$ cat config.mk
export PLATFORM = ihp-sg13g2
export DESIGN_NAME = pipeline_controller
export DESIGN_NICKNAME = d
export VERILOG_FILES = /design/src/rtl/proc_pkg.sv /design/src/rtl/hazard_detect.sv /design/src/rtl/pipeline_controller.sv
export SDC_FILE = /design/constraint.sdc
export NUM_CORES = 1
export LEC_CHECK = 0
export CORE_MARGIN = 20
export CORE_UTILIZATION = 48
export CTS_BUF_LIST = sg13g2_buf_8
export DETAILED_ROUTE_END_ITERATION = 16
export DONT_BUFFER_PORTS = 1
export PLACE_DENSITY = 0.7
export RECOVER_POWER = 25
export SLEW_MARGIN = 30
export SYNTH_ARGS = -nofsm -noshare
export SYNTH_HDL_FRONTEND = slang
export SYNTH_SLANG_ARGS = --single-unit
$ cat constraint.sdc
create_clock -name clk -period 1.15 [get_ports clk]
set_input_delay 0.23 -clock clk [delete_from_list [all_inputs] [get_ports clk]]
set_output_delay 0.23 -clock clk [all_outputs]
set_load 0.01 [all_outputs]
$ cat src/rtl/proc_pkg.sv
// rtl/proc_pkg.sv - shared types and constants for the pipeline control slice
// Contents:
//   state_e      controller FSM states (IDLE, RUN, DRAIN, HALTED)
//   REG_AW_DEF   default register-address width
//   DRAIN_DEPTH  cycles spent in DRAIN before the pipeline is empty
package proc_pkg;

  typedef enum logic [1:0] {
    ST_IDLE   = 2'd0,
    ST_RUN    = 2'd1,
    ST_DRAIN  = 2'd2,
    ST_HALTED = 2'd3
  } state_e;

  localparam int         REG_AW_DEF  = 3;
  localparam logic [1:0] DRAIN_DEPTH = 2'd2;

endpackage

$ cat src/rtl/hazard_detect.sv
// rtl/hazard_detect.sv - combinational load-use hazard compare
// Ports:
//   id_valid, id_rs1, id_rs2, id_uses_rs1, id_uses_rs2  ID-stage sources
//   ex_valid, ex_is_load, ex_wr_en, ex_rd                EX-stage producer
//   load_use                                             ID needs a value the EX load has not produced yet
module hazard_detect
  import proc_pkg::*;
#(
  parameter int REG_AW = REG_AW_DEF
) (
  input  logic              id_valid,
  input  logic [REG_AW-1:0] id_rs1,
  input  logic [REG_AW-1:0] id_rs2,
  input  logic              id_uses_rs1,
  input  logic              id_uses_rs2,
  input  logic              ex_valid,
  input  logic              ex_is_load,
  input  logic              ex_wr_en,
  input  logic [REG_AW-1:0] ex_rd,
  output logic              load_use
);

  logic producer;
  logic rs1_hit;
  logic rs2_hit;

  // Register 0 is hardwired, so a load targeting it never creates a dependency.
  assign producer = ex_valid & ex_is_load & ex_wr_en & (ex_rd != '0);
  assign rs1_hit  = id_uses_rs1 & (id_rs1 == ex_rd);
  assign rs2_hit  = id_uses_rs2 & (id_rs2 == ex_rd);
  assign load_use = id_valid & producer & (rs1_hit | rs2_hit);

endmodule

$ cat src/rtl/pipeline_controller.sv
// rtl/pipeline_controller.sv - stall/flush/drain controller for a short in-order pipeline
// Ports:
//   clk, rst_n                      clock, asynchronous active-low reset
//   id_* / ex_*                     ID and EX stage status used for hazard and branch decisions
//   ex_branch_taken, ex_busy        EX redirect and multi-cycle busy
//   halt_req, resume                drain-and-halt request, leave halt
//   pc_en, if_id_en, if_id_flush    PC and IF/ID register control
//   id_ex_en, id_ex_flush           ID/EX register control
//   halted, stall_cnt               pipeline frozen empty, saturating stall-cycle count
module pipeline_controller
  import proc_pkg::*;
#(
  parameter int REG_AW   = REG_AW_DEF,
  parameter int STALL_CW = 16
) (
  input  logic                clk,
  input  logic                rst_n,
  input  logic                id_valid,
  input  logic [REG_AW-1:0]   id_rs1,
  input  logic [REG_AW-1:0]   id_rs2,
  input  logic                id_uses_rs1,
  input  logic                id_uses_rs2,
  input  logic                ex_valid,
  input  logic                ex_is_load,
  input  logic                ex_wr_en,
  input  logic [REG_AW-1:0]   ex_rd,
  input  logic                ex_branch_taken,
  input  logic                ex_busy,
  input  logic                halt_req,
  input  logic                resume,
  output logic                pc_en,
  output logic                if_id_en,
  output logic                if_id_flush,
  output logic                id_ex_en,
  output logic                id_ex_flush,
  output logic                halted,
  output logic [STALL_CW-1:0] stall_cnt
);

  state_e        state_q, state_d;
  logic [1:0]    drain_q, drain_d;
  logic [STALL_CW-1:0] stall_q;
  logic          stall_inc;
  logic          load_use;
  logic          branch;

  hazard_detect #(.REG_AW(REG_AW)) u_hazard (
    .id_valid    (id_valid),
    .id_rs1      (id_rs1),
    .id_rs2      (id_rs2),
    .id_uses_rs1 (id_uses_rs1),
    .id_uses_rs2 (id_uses_rs2),
    .ex_valid    (ex_valid),
    .ex_is_load  (ex_is_load),
    .ex_wr_en    (ex_wr_en),
    .ex_rd       (ex_rd),
    .load_use    (load_use)
  );

  assign branch = ex_valid & ex_branch_taken;

  always_comb begin
    pc_en       = 1'b0;
    if_id_en    = 1'b0;
    if_id_flush = 1'b0;
    id_ex_en    = 1'b0;
    id_ex_flush = 1'b0;
    halted      = 1'b0;
    stall_inc   = 1'b0;
    state_d     = state_q;
    drain_d     = drain_q;

    case (state_q)
      ST_IDLE: begin
        if_id_flush = 1'b1;
        id_ex_flush = 1'b1;
        state_d     = ST_RUN;
      end

      ST_RUN: begin
        if (branch) begin
          // Redirect: fetch the target, squash both younger instructions.
          pc_en       = 1'b1;
          if_id_flush = 1'b1;
          id_ex_flush = 1'b1;
        end else if (ex_busy) begin
          stall_inc = 1'b1;
        end else if (load_use) begin
          // Hold IF and ID, push a bubble into EX until the load data exists.
          id_ex_en    = 1'b1;
          id_ex_flush = 1'b1;
          stall_inc   = 1'b1;
        end else begin
          pc_en    = 1'b1;
          if_id_en = 1'b1;
          id_ex_en = 1'b1;
          if (halt_req) begin
            state_d = ST_DRAIN;
            drain_d = DRAIN_DEPTH;
          end
        end
      end

      ST_DRAIN: begin
        if (branch) begin
          pc_en       = 1'b1;
          if_id_flush = 1'b1;
          id_ex_flush = 1'b1;
        end else if (ex_busy) begin
          stall_inc = 1'b1;
        end else begin
          // Stop fetching and let instructions already in flight move on.
          if_id_flush = 1'b1;
          id_ex_en    = 1'b1;
          drain_d     = drain_q - 2'd1;
          if (drain_q <= 2'd1) begin
            drain_d = 2'd0;
            state_d = ST_HALTED;
          end
        end
      end

      ST_HALTED: begin
        halted = 1'b1;
        if (resume) begin
          state_d = ST_RUN;
        end
      end

      default: begin
        state_d = ST_IDLE;
      end
    endcase
  end

  always_ff @(posedge clk or negedge rst_n) begin
    if (!rst_n) begin
      state_q <= ST_IDLE;
      drain_q <= 2'd0;
      stall_q <= '0;
    end else begin
      state_q <= state_d;
      drain_q <= drain_d;
      if (stall_inc && (stall_q != '1)) begin
        stall_q <= stall_q + 1'b1;
      end
    end
  end

  assign stall_cnt = stall_q;

endmodule
# After elaboration in Yosys (flattened, before gate mapping)
# Index checks and enable logic that the tools add are counted.
# word_totals
ff_bits	20
input_bits	21
out_inout_bits	22
word_cells	71
# op_classes
addsub	2
magnitude_cmp	1
eq_ne	14
muxes	35
bitwise	9
reduce_logical	7
# ops
cell	n
2-bit 2-to-1 mux	11
1-bit 2-to-1 mux	18
16-bit by 1-bit adder with 16-bit output, second input constant	1
16-bit inequality test, second input constant	1
2-bit inequality test, second input constant	8
1-bit bitwise AND	8
2-bit one-hot mux with 4 select lines	1
8-bit AND reduction	1
7-bit AND reduction	1
3-bit == test	2
1-bit one-hot mux with 3 select lines	2
2-bit == test, second input constant	2
1-bit one-hot mux with 2 select lines	2
2-bit one-hot mux with 2 select lines	1
3-bit nonzero test	1
2-bit by 1-bit == test with 1-bit output, second input constant	1
2-bit by 1-bit less-or-equal comparator with 1-bit output, second input constant	1
2-bit logical NOT	1
2-bit nonzero test	1
2-bit OR reduction	1
2-bit by 1-bit subtractor with 2-bit output, second input constant	1
1-bit logical AND	1
1-bit OR	1

# Logic depth before layout (Yosys ltp)
# Gate-level depths: netlist of run 1.
# logic_depth
ltp_word	10
mapped_depth	6
mapped_depth_nobuf	5

# Hierarchy
# Synthesis of run 1 repeated with hierarchy kept, for this count alone.
# unflattened
hier_cells	125
area_unflattened_um2	2101.0
# modules_own_cells
module	instances	cells_per_inst	area_each_um2	seq_area_each_um2
pipeline_controller	1	113	1954.0	979.8
hazard_detect	1	12	147.0	0.0

# Worst setup path before layout of run 1
# OpenSTA, ideal clock, no wires.
# synth_timing
path_kind	input to register
start	in id_valid
end	reg stall_q[4], in the netlist stall_cnt[4]
setup_time_ns	0.125
t_arrival_ns	1.071
t_required_ns	1.025
slack_ns	-0.046
cell_stages	6
path_buffers	1
path_cell_list	nand4_1 > or4_1 > a21o_2 > buf_8 > a221oi_1 > xor2_1
# synth_via
elab_chain_cells	7
# synth_rtl
item	line	source
start, declared	pipeline_controller.sv:18	input logic id_valid,
1-bit bitwise AND (2 in a row)	hazard_detect.sv:31	assign load_use = id_valid & producer & (rs1_hit | rs2_hit);
1-bit 2-to-1 mux	pipeline_controller.sv:88	end else if (load_use) begin
1-bit 2-to-1 mux	pipeline_controller.sv:86	end else if (ex_busy) begin
1-bit 2-to-1 mux	pipeline_controller.sv:81	if (branch) begin
1-bit one-hot mux with 2 select lines	pipeline_controller.sv:73	case (state_q)
1-bit logical AND	pipeline_controller.sv:144	if (stall_inc && (stall_q != '1)) begin
end signal, assigned	pipeline_controller.sv:145	stall_q <= stall_q + 1'b1;
end, declared	pipeline_controller.sv:42	logic [STALL_CW-1:0] stall_q;
# Every way passes these cells.
# A chain may end at the register's enable or synchronous reset.

# Worst setup path after layout of run 1
# layout_timing
start	reg state_q[1]
end	reg stall_q[3], in the netlist stall_cnt[3]
# layout_via
elab_chain_cells	3
word_cells_on_any_way	4
cone_classes	eq/ne: 2; mux: 1; reduce/logical: 1
# layout_rtl
item	line	source
start, declared	pipeline_controller.sv:40	state_e state_q, state_d;
start signal, assigned	pipeline_controller.sv:142	state_q <= state_d;
2-bit == test or 2-bit by 1-bit == test with 1-bit output (tied branches)	pipeline_controller.sv:73	
1-bit one-hot mux with 2 select lines *	pipeline_controller.sv:73	
1-bit logical AND *	pipeline_controller.sv:144	
# Mark *: on every way between the ends. The rest lies on a longest branch, timed or not.

==> results.yml, run 1 <==
route:
  firstDrtPassIters: 4
  wl_per_cell_um: 24.8
  via_count: 1186
  drc: 0
  viasPerCell: 6.31
  finalWirelength_um: 4670
  drt_iter0_drc: 55
  final_antenna_net_count: 0
sta:
  setup_tns_ps: 0
  drv_fanout: 0
  setup_viol: 0
  timing.final.ws_setup_ps: 15.0
  final.min_clock_period_ps: 1140
  tightest_slew_ps: 225
  drv_slew: 0
  relSlewSlack: 0.910
  period_share: 0.987
  fmax_mhz: 881
  finalHoldViolCount: 0
  rsz0062_at_grt: "yes"
  skew_ps: 1.80
grt:
  grt_pass1_vias: 1116
  grt_max_degree: 21
  grt_usage: 0.0540
  grt_antenna_before_repair: 0
  grt_pass1_wl_um: 7060
  grt.overflow.total: 0
run:
  maxCapViolations: 0
die:
  taps: 0
  initial_core_util: 0.522
  core_area_um2: 4440
  die_area_um2: 12000
  ios: 43
  dieWidth_um: 109
  die_height_um: 109
  rows: 17
pwr:
  leakagePower_nw: 122
  max-vdd-ir-drop_mv: 6.58
  powerDensity_nw_per_um2: 739
  fin_total_pwr_mw: 2.02
worst_setup_path:
  rrSetupSlack_ps: 10
  cp.arrival_ps: 1150
  end_kind: "flip-flop"
  cp_max_fo: 5
  startpoint_type: "flip-flop"
  reg2reg_depth: 6
  required_ps: 1170
  r2r_end: "stall_cnt[3]"
  worstSetupPathType: "reg2reg"
  timing.rr.start: "state_q[1]"
synth:
  synth_top_area_cell: "dfrbpq_1"
  yosysTopAreaCellShare: 0.423
  avgSynthCellArea_um2: 16.0
  yosys_warnings: 1
  ys_ff_latch: 20
  ys_seq_area_frac: 0.423
  yosys-top-cells-area: "dfrbpq_1, o21ai_1, xnor2_1"
  syn-cell-area_um2: 2320
  yosys.cell_types.count: 33
  syn-instance-count: 145
  syn_nets: 166
clock_tree:
  hold_buffers: 0
  clockRootBuffer: "buf_8"
  clkTransAtPathRegs_ps: 30
  clockBufferDepth: 2
  clock_latency_ps: 140
  cts_tree: "done"
  h-tree-depth: 2
  cts.sinks: 20
  cts_made_buffers: 5
final_layout:
  final_area_um2: 2730
  final_util: 0.614
  syn2layout_area_growth_pct: 17.8
  n_antenna_cell: 0
  drive_above_1_share: 0.122
  nNetsFinal: 208
placement:
  port_buffers: 0
  gp_congestion: 0.602
  postPlaceCellArea_um2: 2540
  dpl_worst_slack_ps: -88.8
  dp_hpwl_um: 3730
min_path:
  hold_class: "in2async"
run_status:
  run_status: "finished, final reports clean"
## stage by stage
stage,hold WS [ps],cells
3_5_place_dp,303,175
3_3_place_gp,290,175
5_1_grt,191,188
2_1_floorplan,275,145
6_report,187,188
4_1_cts,188,184
## report_power, final
group	internal (mW)	total, mW	switching (mW)
sequential	1.08	1.12	0.0429
combinational	0.162	0.385	0.222
clock	0.328	0.509	0.182
total	1.57	2.02	0.447
## placed cells by master, fill, tap and decap left out, types with 3 or more instances in the layout
master	instances
xor2_1	5
nor4_1	3
dfrbpq_1	18
a221oi_1	5
xnor2_1	8
buf_8	6
buf_2	6
inv_1	9
nand4_1	6
nor3_1	5
buf_1	29
nand2b_1	5
nand3_1	12
and3_1	3
o21ai_1	14
mux2_1	4
a21o_1	3
nand2_1	13
nor2b_1	3
buf_4	3
a21oi_1	6
and2_1	4
## worst max-delay path, stage by stage, from the launching register on
cell and delay [ps]:
dfrbpq_2 180, nand2b_2 110, or4_1 180, a21o_2 150, buf_4 90, a221oi_1 180
xor2_1 130
## layout make-up
cell class	count	area (um^2)
Sequential cell	20	983
Clock buffer	5	118
Inverter	6	32.7
Multi-Input combinational cell	115	1250
Clock inverter	3	16.3
Fill cell	240	1710
Timing Repair Buffer	39	332
## state kept, by name, summed over array words and instances (netlist names)
| register | flops |
|---|---|
| drain_q | 2 |
| stall_cnt | 16 |
| state_q | 2 |
## kinds of logic after synthesis
kind of cell / after synthesis / synth area share
AOI/OAI and AO/OA: 33 / 0.152
DFF: 20 / 0.423
muxes: 4 / 0.0313
buffers and inverters: 10 / 0.0415
xor gates and xnor gates: 13 / 0.0814
and+or+nand+nor: 65 / 0.271
## layer usage
layer	track usage	vias up	routed length (um)
Metal5	0	-	0
Metal3	0.0890	25	2230
Metal4	0	0	110
Metal2	0.132	528	2330
Metal1	-	633	-
## synthesized netlist by cell type (all sizes together)
cell type and count:
mux2 4, nand4 6, a221oi 5, dfrbpq 20, xor2 5, xnor2 8, inv 6, nor3 6
o21ai 14, nand3b 1, nor4 3, nor2b 3, nand2 13, nor2 2, a21o 4, nand2b 6
and2 4, a21oi 8, or4 1, or2 2, or3 1, a22oi 2, nand3 12, and4 2
and3 3, buf 4
## repair_timing
item                                    CTS  global route
gates resized for setup                   1             5
setup buffers                             1             4
cloned                                    0             0
pin swaps                                 4            12
endpoints found under the setup margin    4            14
## how the worst max path moves through the flow
stage               start       endpoint  slack [ps]
2_1_floorplan  state_q[1]   stall_cnt[4]         -30
3_3_place_gp     ex_rd[2]  stall_cnt[11]         -40
3_5_place_dp     ex_rd[2]   stall_cnt[3]         -90
4_1_cts        state_q[1]   stall_cnt[3]          -6
5_1_grt        state_q[1]   stall_cnt[4]         -30
6_report       state_q[1]   stall_cnt[3]          10
Note: power is estimated with default switching activity, not from simulation.
==> run 2: changes to the inputs <==
SYNTH_HIERARCHICAL = 1   (was unset)
==> run 2 against run 1 <==
The run now ends with setup timing unresolved. Hold slack about the same. Area after synthesis down 9.3%. Register-to-register slack about the same. Sequential power about the same. Cell count down 9.0%. Critical path type is now in2reg. Highest routed layer unchanged.
==> results.yml, run 2 <==
die:
  taps: 0
  initial_core_util: 0.528
  die_height_um: 106
  core_area_um2: 3980
  ios: 43
  die_area_um2: 11300
  rows: 16
  dieWidth_um: 106
clock_tree:
  h-tree-depth: 2
  clockRootBuffer: "buf_8"
  clkTransAtPathRegs_ps: 30
  clock_latency_ps: 140
  cts_tree: "done"
  cts_made_buffers: 5
  clockBufferDepth: 2
  cts.sinks: 20
worst_setup_path:
  cp.arrival_ps: 1330
  cp_num_cells: 10
  r2r_end: "stall_cnt[5]"
  end_kind: "flip-flop"
  path_common_cell: "buf_2"
  required_ps: 1170
  timing.rr.start: "state_q[0]"
  path_delay_family: "simple AND/OR/NAND/NOR gates"
  cp_max_fo: 6
  endpoint: "stall_cnt[5]"
  startpoint_type: "primary input"
  max_stage_delay_ps: 160
  cp_cell_sequence: "xnor2_1 -> nand4_1 -> a21oi_1 -> or2_1 -> a22oi_1 -> buf_2 -> nor4_2 -> buf_2 -> and4_1 -> nor2_1"
  reg2reg_depth: 7
  path_buf_inv: 2
  cp-startpoint: "id_rs2[2]"
  rrSetupSlack_ps: 0
  crit_slowest_cell: "and4_1"
  worstSetupPathType: "in2reg"
sta:
  hold_slack_ps: 187
  timing.final.ws_setup_ps: -154
  period_share: 1.13
  drv_slew: 0
  skew_ps: 1.45
  fmax_mhz: 767
  relSlewSlack: 0.910
  setup_viol: 18
  tightest_slew_ps: 225
  final.min_clock_period_ps: 1300
  drv_fanout: 0
  finalHoldViolCount: 0
  rsz0062_at_grt: "yes"
route:
  final_antenna_net_count: 0
  wl_per_cell_um: 25.6
  via_count: 998
  drt_iter0_drc: 56
  firstDrtPassIters: 4
  metal4_length_um: 34
  wl_metal3_um: 1990
  finalWirelength_um: 4370
  metal2_length_um: 2340
  drc: 0
  viasPerCell: 5.84
final_layout:
  nNetsFinal: 194
  syn2layout_area_growth_pct: 21.7
  final_cell_mix: "buf_1, dfrbpq_1, nand2_1"
  largest_reg_flops: 16
  n_fill_cell: 196
  drive_above_1_share: 0.152
  final_common_cell: "buf_1"
  final_area_um2: 2560
  n_antenna_cell: 0
grt:
  grt.overflow.total: 0
  grt_pass1_wl_um: 6390
  grt_antenna_before_repair: 0
  grt_pass1_vias: 1021
  grt_max_degree: 21
  grt_usage: 0.0532
pwr:
  switching_share: 0.227
  power_switching_mw: 0.477
  pwr-share-seq: 0.547
  power.share.combinational: 0.219
  p_int_mw: 1.63
  leakagePower_nw: 105
  p_clk_frac: 0.234
  max-vdd-ir-drop_mv: 15.9
  powerDensity_nw_per_um2: 823
synth:
  ys.flop_type: "dfrbpq_1"
  syn-instance-count: 125
  synth_top_area_cell: "dfrbpq_1"
  yosys-top-cells-count: "dfrbpq_1, nand2_1, xnor2_1, a21oi_1"
  ys_seq_area_frac: 0.466
  yosys_warnings: 4
  syn_nets: 146
  yosys.cell_types.count: 27
  yosysTopAreaCellShare: 0.466
  yosys-top-cells-area: "dfrbpq_1, xnor2_1, nand2_1"
  syn-cell-area_um2: 2100
  avgSynthCellArea_um2: 16.8
  ys_ff_latch: 20
  yosysMostFrequentCell: "dfrbpq_1"
placement:
  port_buffers: 0
  dpl_worst_slack_ps: -354
  gp_congestion: 0.494
  postPlaceCellArea_um2: 2320
  dp_hpwl_um: 3410
run:
  maxCapViolations: 0
run_status:
  violations: "setup timing"
  run_status: "complete, but fails checks"
min_path:
  hold_class: "in2async"
[run 2: layout make-up]
type                    count  area [um^2]  share of cell area
repair buffers             44          332               0.130
inverters                   6         32.7              0.0128
flip-flops and latches     20          980               0.383
clock buffers               5          118              0.0461
multi-input cells          96         1090               0.428
[run 2: how the worst min path moves through the flow]
stage,to,depth (start not counted),slack (ps)
after floorplan,drain_q[1],2,280
after CTS,stall_cnt[8],0,190
after detailed placement,drain_q[1],2,320
after global placement,drain_q[1],2,300
after global routing,stall_cnt[8],0,180
final,stall_cnt[8],0,190
[run 2: routing by layer]
metal | up-vias | GRT usage | part of all wire
Metal3 | 9 | 0.0869 | 0.46
Metal4 | 0 | 0 | 0.0078
Metal1 | 553 | - | -
Metal5 | - | 0 | 0
Metal2 | 436 | 0.132 | 0.54
[run 2: metrics by stage]
stage	setup TNS, ps	cells	util	power [mW]
2_1_floorplan	-2600	125	-	1.45
3_3_place_gp	-3130	158	0.584	1.57
3_5_place_dp	-4290	158	0.584	1.59
4_1_cts	-1550	170	0.633	2.11
5_1_grt	-3580	171	0.643	2.20
6_report	-1730	171	0.643	2.10
[run 2: power by group through the flow]
stage	logic, mW	registers, mW	clock network, mW
after CTS	0.454	1.15	0.504
after floorplan	0.247	1.20	0
after global routing	0.512	1.16	0.527
final	0.460	1.15	0.493
after detailed placement	0.435	1.16	0
after global placement	0.420	1.15	0
[run 2: cells by family after synthesis]
| group | after synthesis | synth area share |
|---|---|---|
| AOI/OAI and AO/OA | 21 | 0.0975 |
| xor gates and xnor gates | 11 | 0.0760 |
| buffers and inverters | 9 | 0.0337 |
| DFF | 20 | 0.466 |
| muxes | 6 | 0.0527 |
| and+or+nand+nor | 58 | 0.274 |
[run 2: repair_timing]
| item | CTS | global route |
|---|---|---|
| setup endpoints to repair | 17 | 22 |
| pin swaps | 5 | 3 |
| setup buffers | 7 | 1 |
| gates cloned | 0 | 0 |
| hold buffers | 0 | 0 |
| resized for setup | 9 | 5 |
==> run 3: changes to the inputs <==
CORE_UTILIZATION = 45   (was 48)
PLACE_DENSITY = 0.67   (was 0.7)
==> run 3 against run 2 <==
The run still ends with setup timing unresolved. Clock power about the same. Sequential power hardly changed. Critical endpoint is now stall_cnt[14]. Critical path type unchanged. Wire length fell by 0.16%. Cell count up 0.58%. Non-clock buffer count rose by 1. Utilization shrank 5.7 points. Final area rose by 0.28%. Clock skew is 0.68 ps higher. Register-to-register slack improved by 30 ps. Sequential cell count unchanged. Critical path depth fell by 1. Hold slack is essentially flat.
==> results.yml, run 3 (synthesis results as in run 2) <==
die:
  die_height_um: 108
  taps: 0
  initial_core_util: 0.480
  dieWidth_um: 108
  rows: 17
  die_area_um2: 11700
  ios: 43
  core_area_um2: 4380
pwr:
  fin_total_pwr_mw: 2.12
  powerDensity_nw_per_um2: 825
  pwr-share-seq: 0.544
  leakagePower_nw: 126
  p_int_mw: 1.63
  power.share.combinational: 0.223
  p_clk_frac: 0.233
  switching_share: 0.228
  max-vdd-ir-drop_mv: 4.12
  power_switching_mw: 0.483
worst_setup_path:
  cp_max_fo: 4
  path_delay_family: "simple AND/OR/NAND/NOR gates"
  path_buf_inv: 1
  crit_slowest_cell: "nor4_2"
  reg2reg_depth: 6
  cp.arrival_ps: 1290
  cp_num_cells: 9
  cp-startpoint: "ex_rd[1]"
  cp_cell_sequence: "xnor2_1 -> nand4_1 -> a21oi_2 -> or2_1 -> a22oi_1 -> buf_1 -> nor4_2 -> nand4_1 -> nor2b_1"
  max_stage_delay_ps: 200
  required_ps: 1170
  end_kind: "flip-flop"
  timing.rr.start: "stall_cnt[6]"
  worstSetupPathType: "in2reg"
  path_common_cell: "nand4_1"
  startpoint_type: "primary input"
route:
  final_antenna_net_count: 0
  wl_metal3_um: 1520
  finalWirelength_um: 4360
  drc: 0
  metal2_length_um: 2790
  drt_iter0_drc: 50
  firstDrtPassIters: 4
  wl_per_cell_um: 25.4
  metal4_length_um: 52
  viasPerCell: 6.00
  via_count: 1032
final_layout:
  drive_above_1_share: 0.157
  nNetsFinal: 195
  final_util: 0.585
  syn2layout_area_growth_pct: 22.0
  n_fill_cell: 246
  final_area_um2: 2560
  final_common_cell: "buf_1"
  final_cell_mix: "buf_1, dfrbpq_1, nand2_1"
  fin_cells: 172
  n_antenna_cell: 0
  largest_reg_flops: 16
run_status:
  violations: "setup timing"
  run_status: "complete, but fails checks"
sta:
  setup_viol: 16
  relSlewSlack: 0.908
  timing.final.ws_setup_ps: -113
  period_share: 1.10
  setup_tns_ps: -1070
  skew_ps: 2.13
  finalHoldViolCount: 0
  tightest_slew_ps: 230
  drv_fanout: 0
  fmax_mhz: 792
  drv_slew: 0
  rsz0062_at_grt: "yes"
  final.min_clock_period_ps: 1260
clock_tree:
  cts_tree: "done"
  clock_latency_ps: 140
  h-tree-depth: 2
  hold_buffers: 0
  clkTransAtPathRegs_ps: 30
  clockRootBuffer: "buf_8"
  cts.sinks: 20
  cts_made_buffers: 5
  clockBufferDepth: 2
placement:
  gp_congestion: 0.509
  postPlaceCellArea_um2: 2340
  port_buffers: 0
  dp_hpwl_um: 3410
  dp.cells: 160
min_path:
  hold_class: "in2async"
grt:
  grt_pass1_vias: 995
  grt.overflow.total: 0
  grt_max_degree: 21
  grt_antenna_before_repair: 0
  grt_pass1_wl_um: 6720
  grt_usage: 0.0521
run:
  maxCapViolations: 0
run 3: changes by cell type in the layout (fill, tap and decap cells not counted), sizes merged:
cell / delta
buf: +1
run 3: repair_timing:
item	4_1_cts	5_1_grt
gates resized for setup	7	7
setup buffers	5	2
setup endpoints to repair	17	19
pin swaps	8	9
run 3: power groups by stage:
| stage | sequential (mW) | combinational [mW] | clock, mW |
|---|---|---|---|
| final | 1.15 | 0.472 | 0.492 |
| after global routing | 1.16 | 0.515 | 0.531 |
| after CTS | 1.15 | 0.455 | 0.505 |
| after detailed placement | 1.16 | 0.433 | 0 |
| after global placement | 1.16 | 0.417 | 0 |
| after floorplan | 1.20 | 0.247 | 0 |
run 3: final cells by class:
class / count / area (um^2) / share of cell area
multi-input combinational: 96 / 1090 / 0.427
sequential: 20 / 980 / 0.382
timing repair buffer: 45 / 339 / 0.132
clock buffer: 5 / 118 / 0.0460
inverter: 6 / 32.7 / 0.0127
run 3: routing by layer:
| metal | vias to the layer above | part of all wire | track usage |
|---|---|---|---|
| Metal5 | - | 0 | 0 |
| Metal4 | 0 | 0.012 | 0 |
| Metal2 | 460 | 0.64 | 0.151 |
| Metal3 | 16 | 0.35 | 0.0684 |
| Metal1 | 556 | - | - |
run 3: stage by stage:
| stage | setup WS, ps | hold slack (ps) |
|---|---|---|
| after floorplan | -277 | 281 |
| after global placement | -260 | 293 |
| after detailed placement | -287 | 312 |
| after CTS | -113 | 190 |
| after global routing | -198 | 181 |
| final | -113 | 188 |
run 3: path summary, 6_finish.rpt:
check,end,slack [ps]
hold reg to reg,drain_q[1],320
hold / removal,state_q[0],190
setup / recovery,stall_cnt[14],-110
max in group asynchronous,stall_cnt[2],940
min in group clk,state_q[1],270
setup reg to reg,stall_cnt[10],30
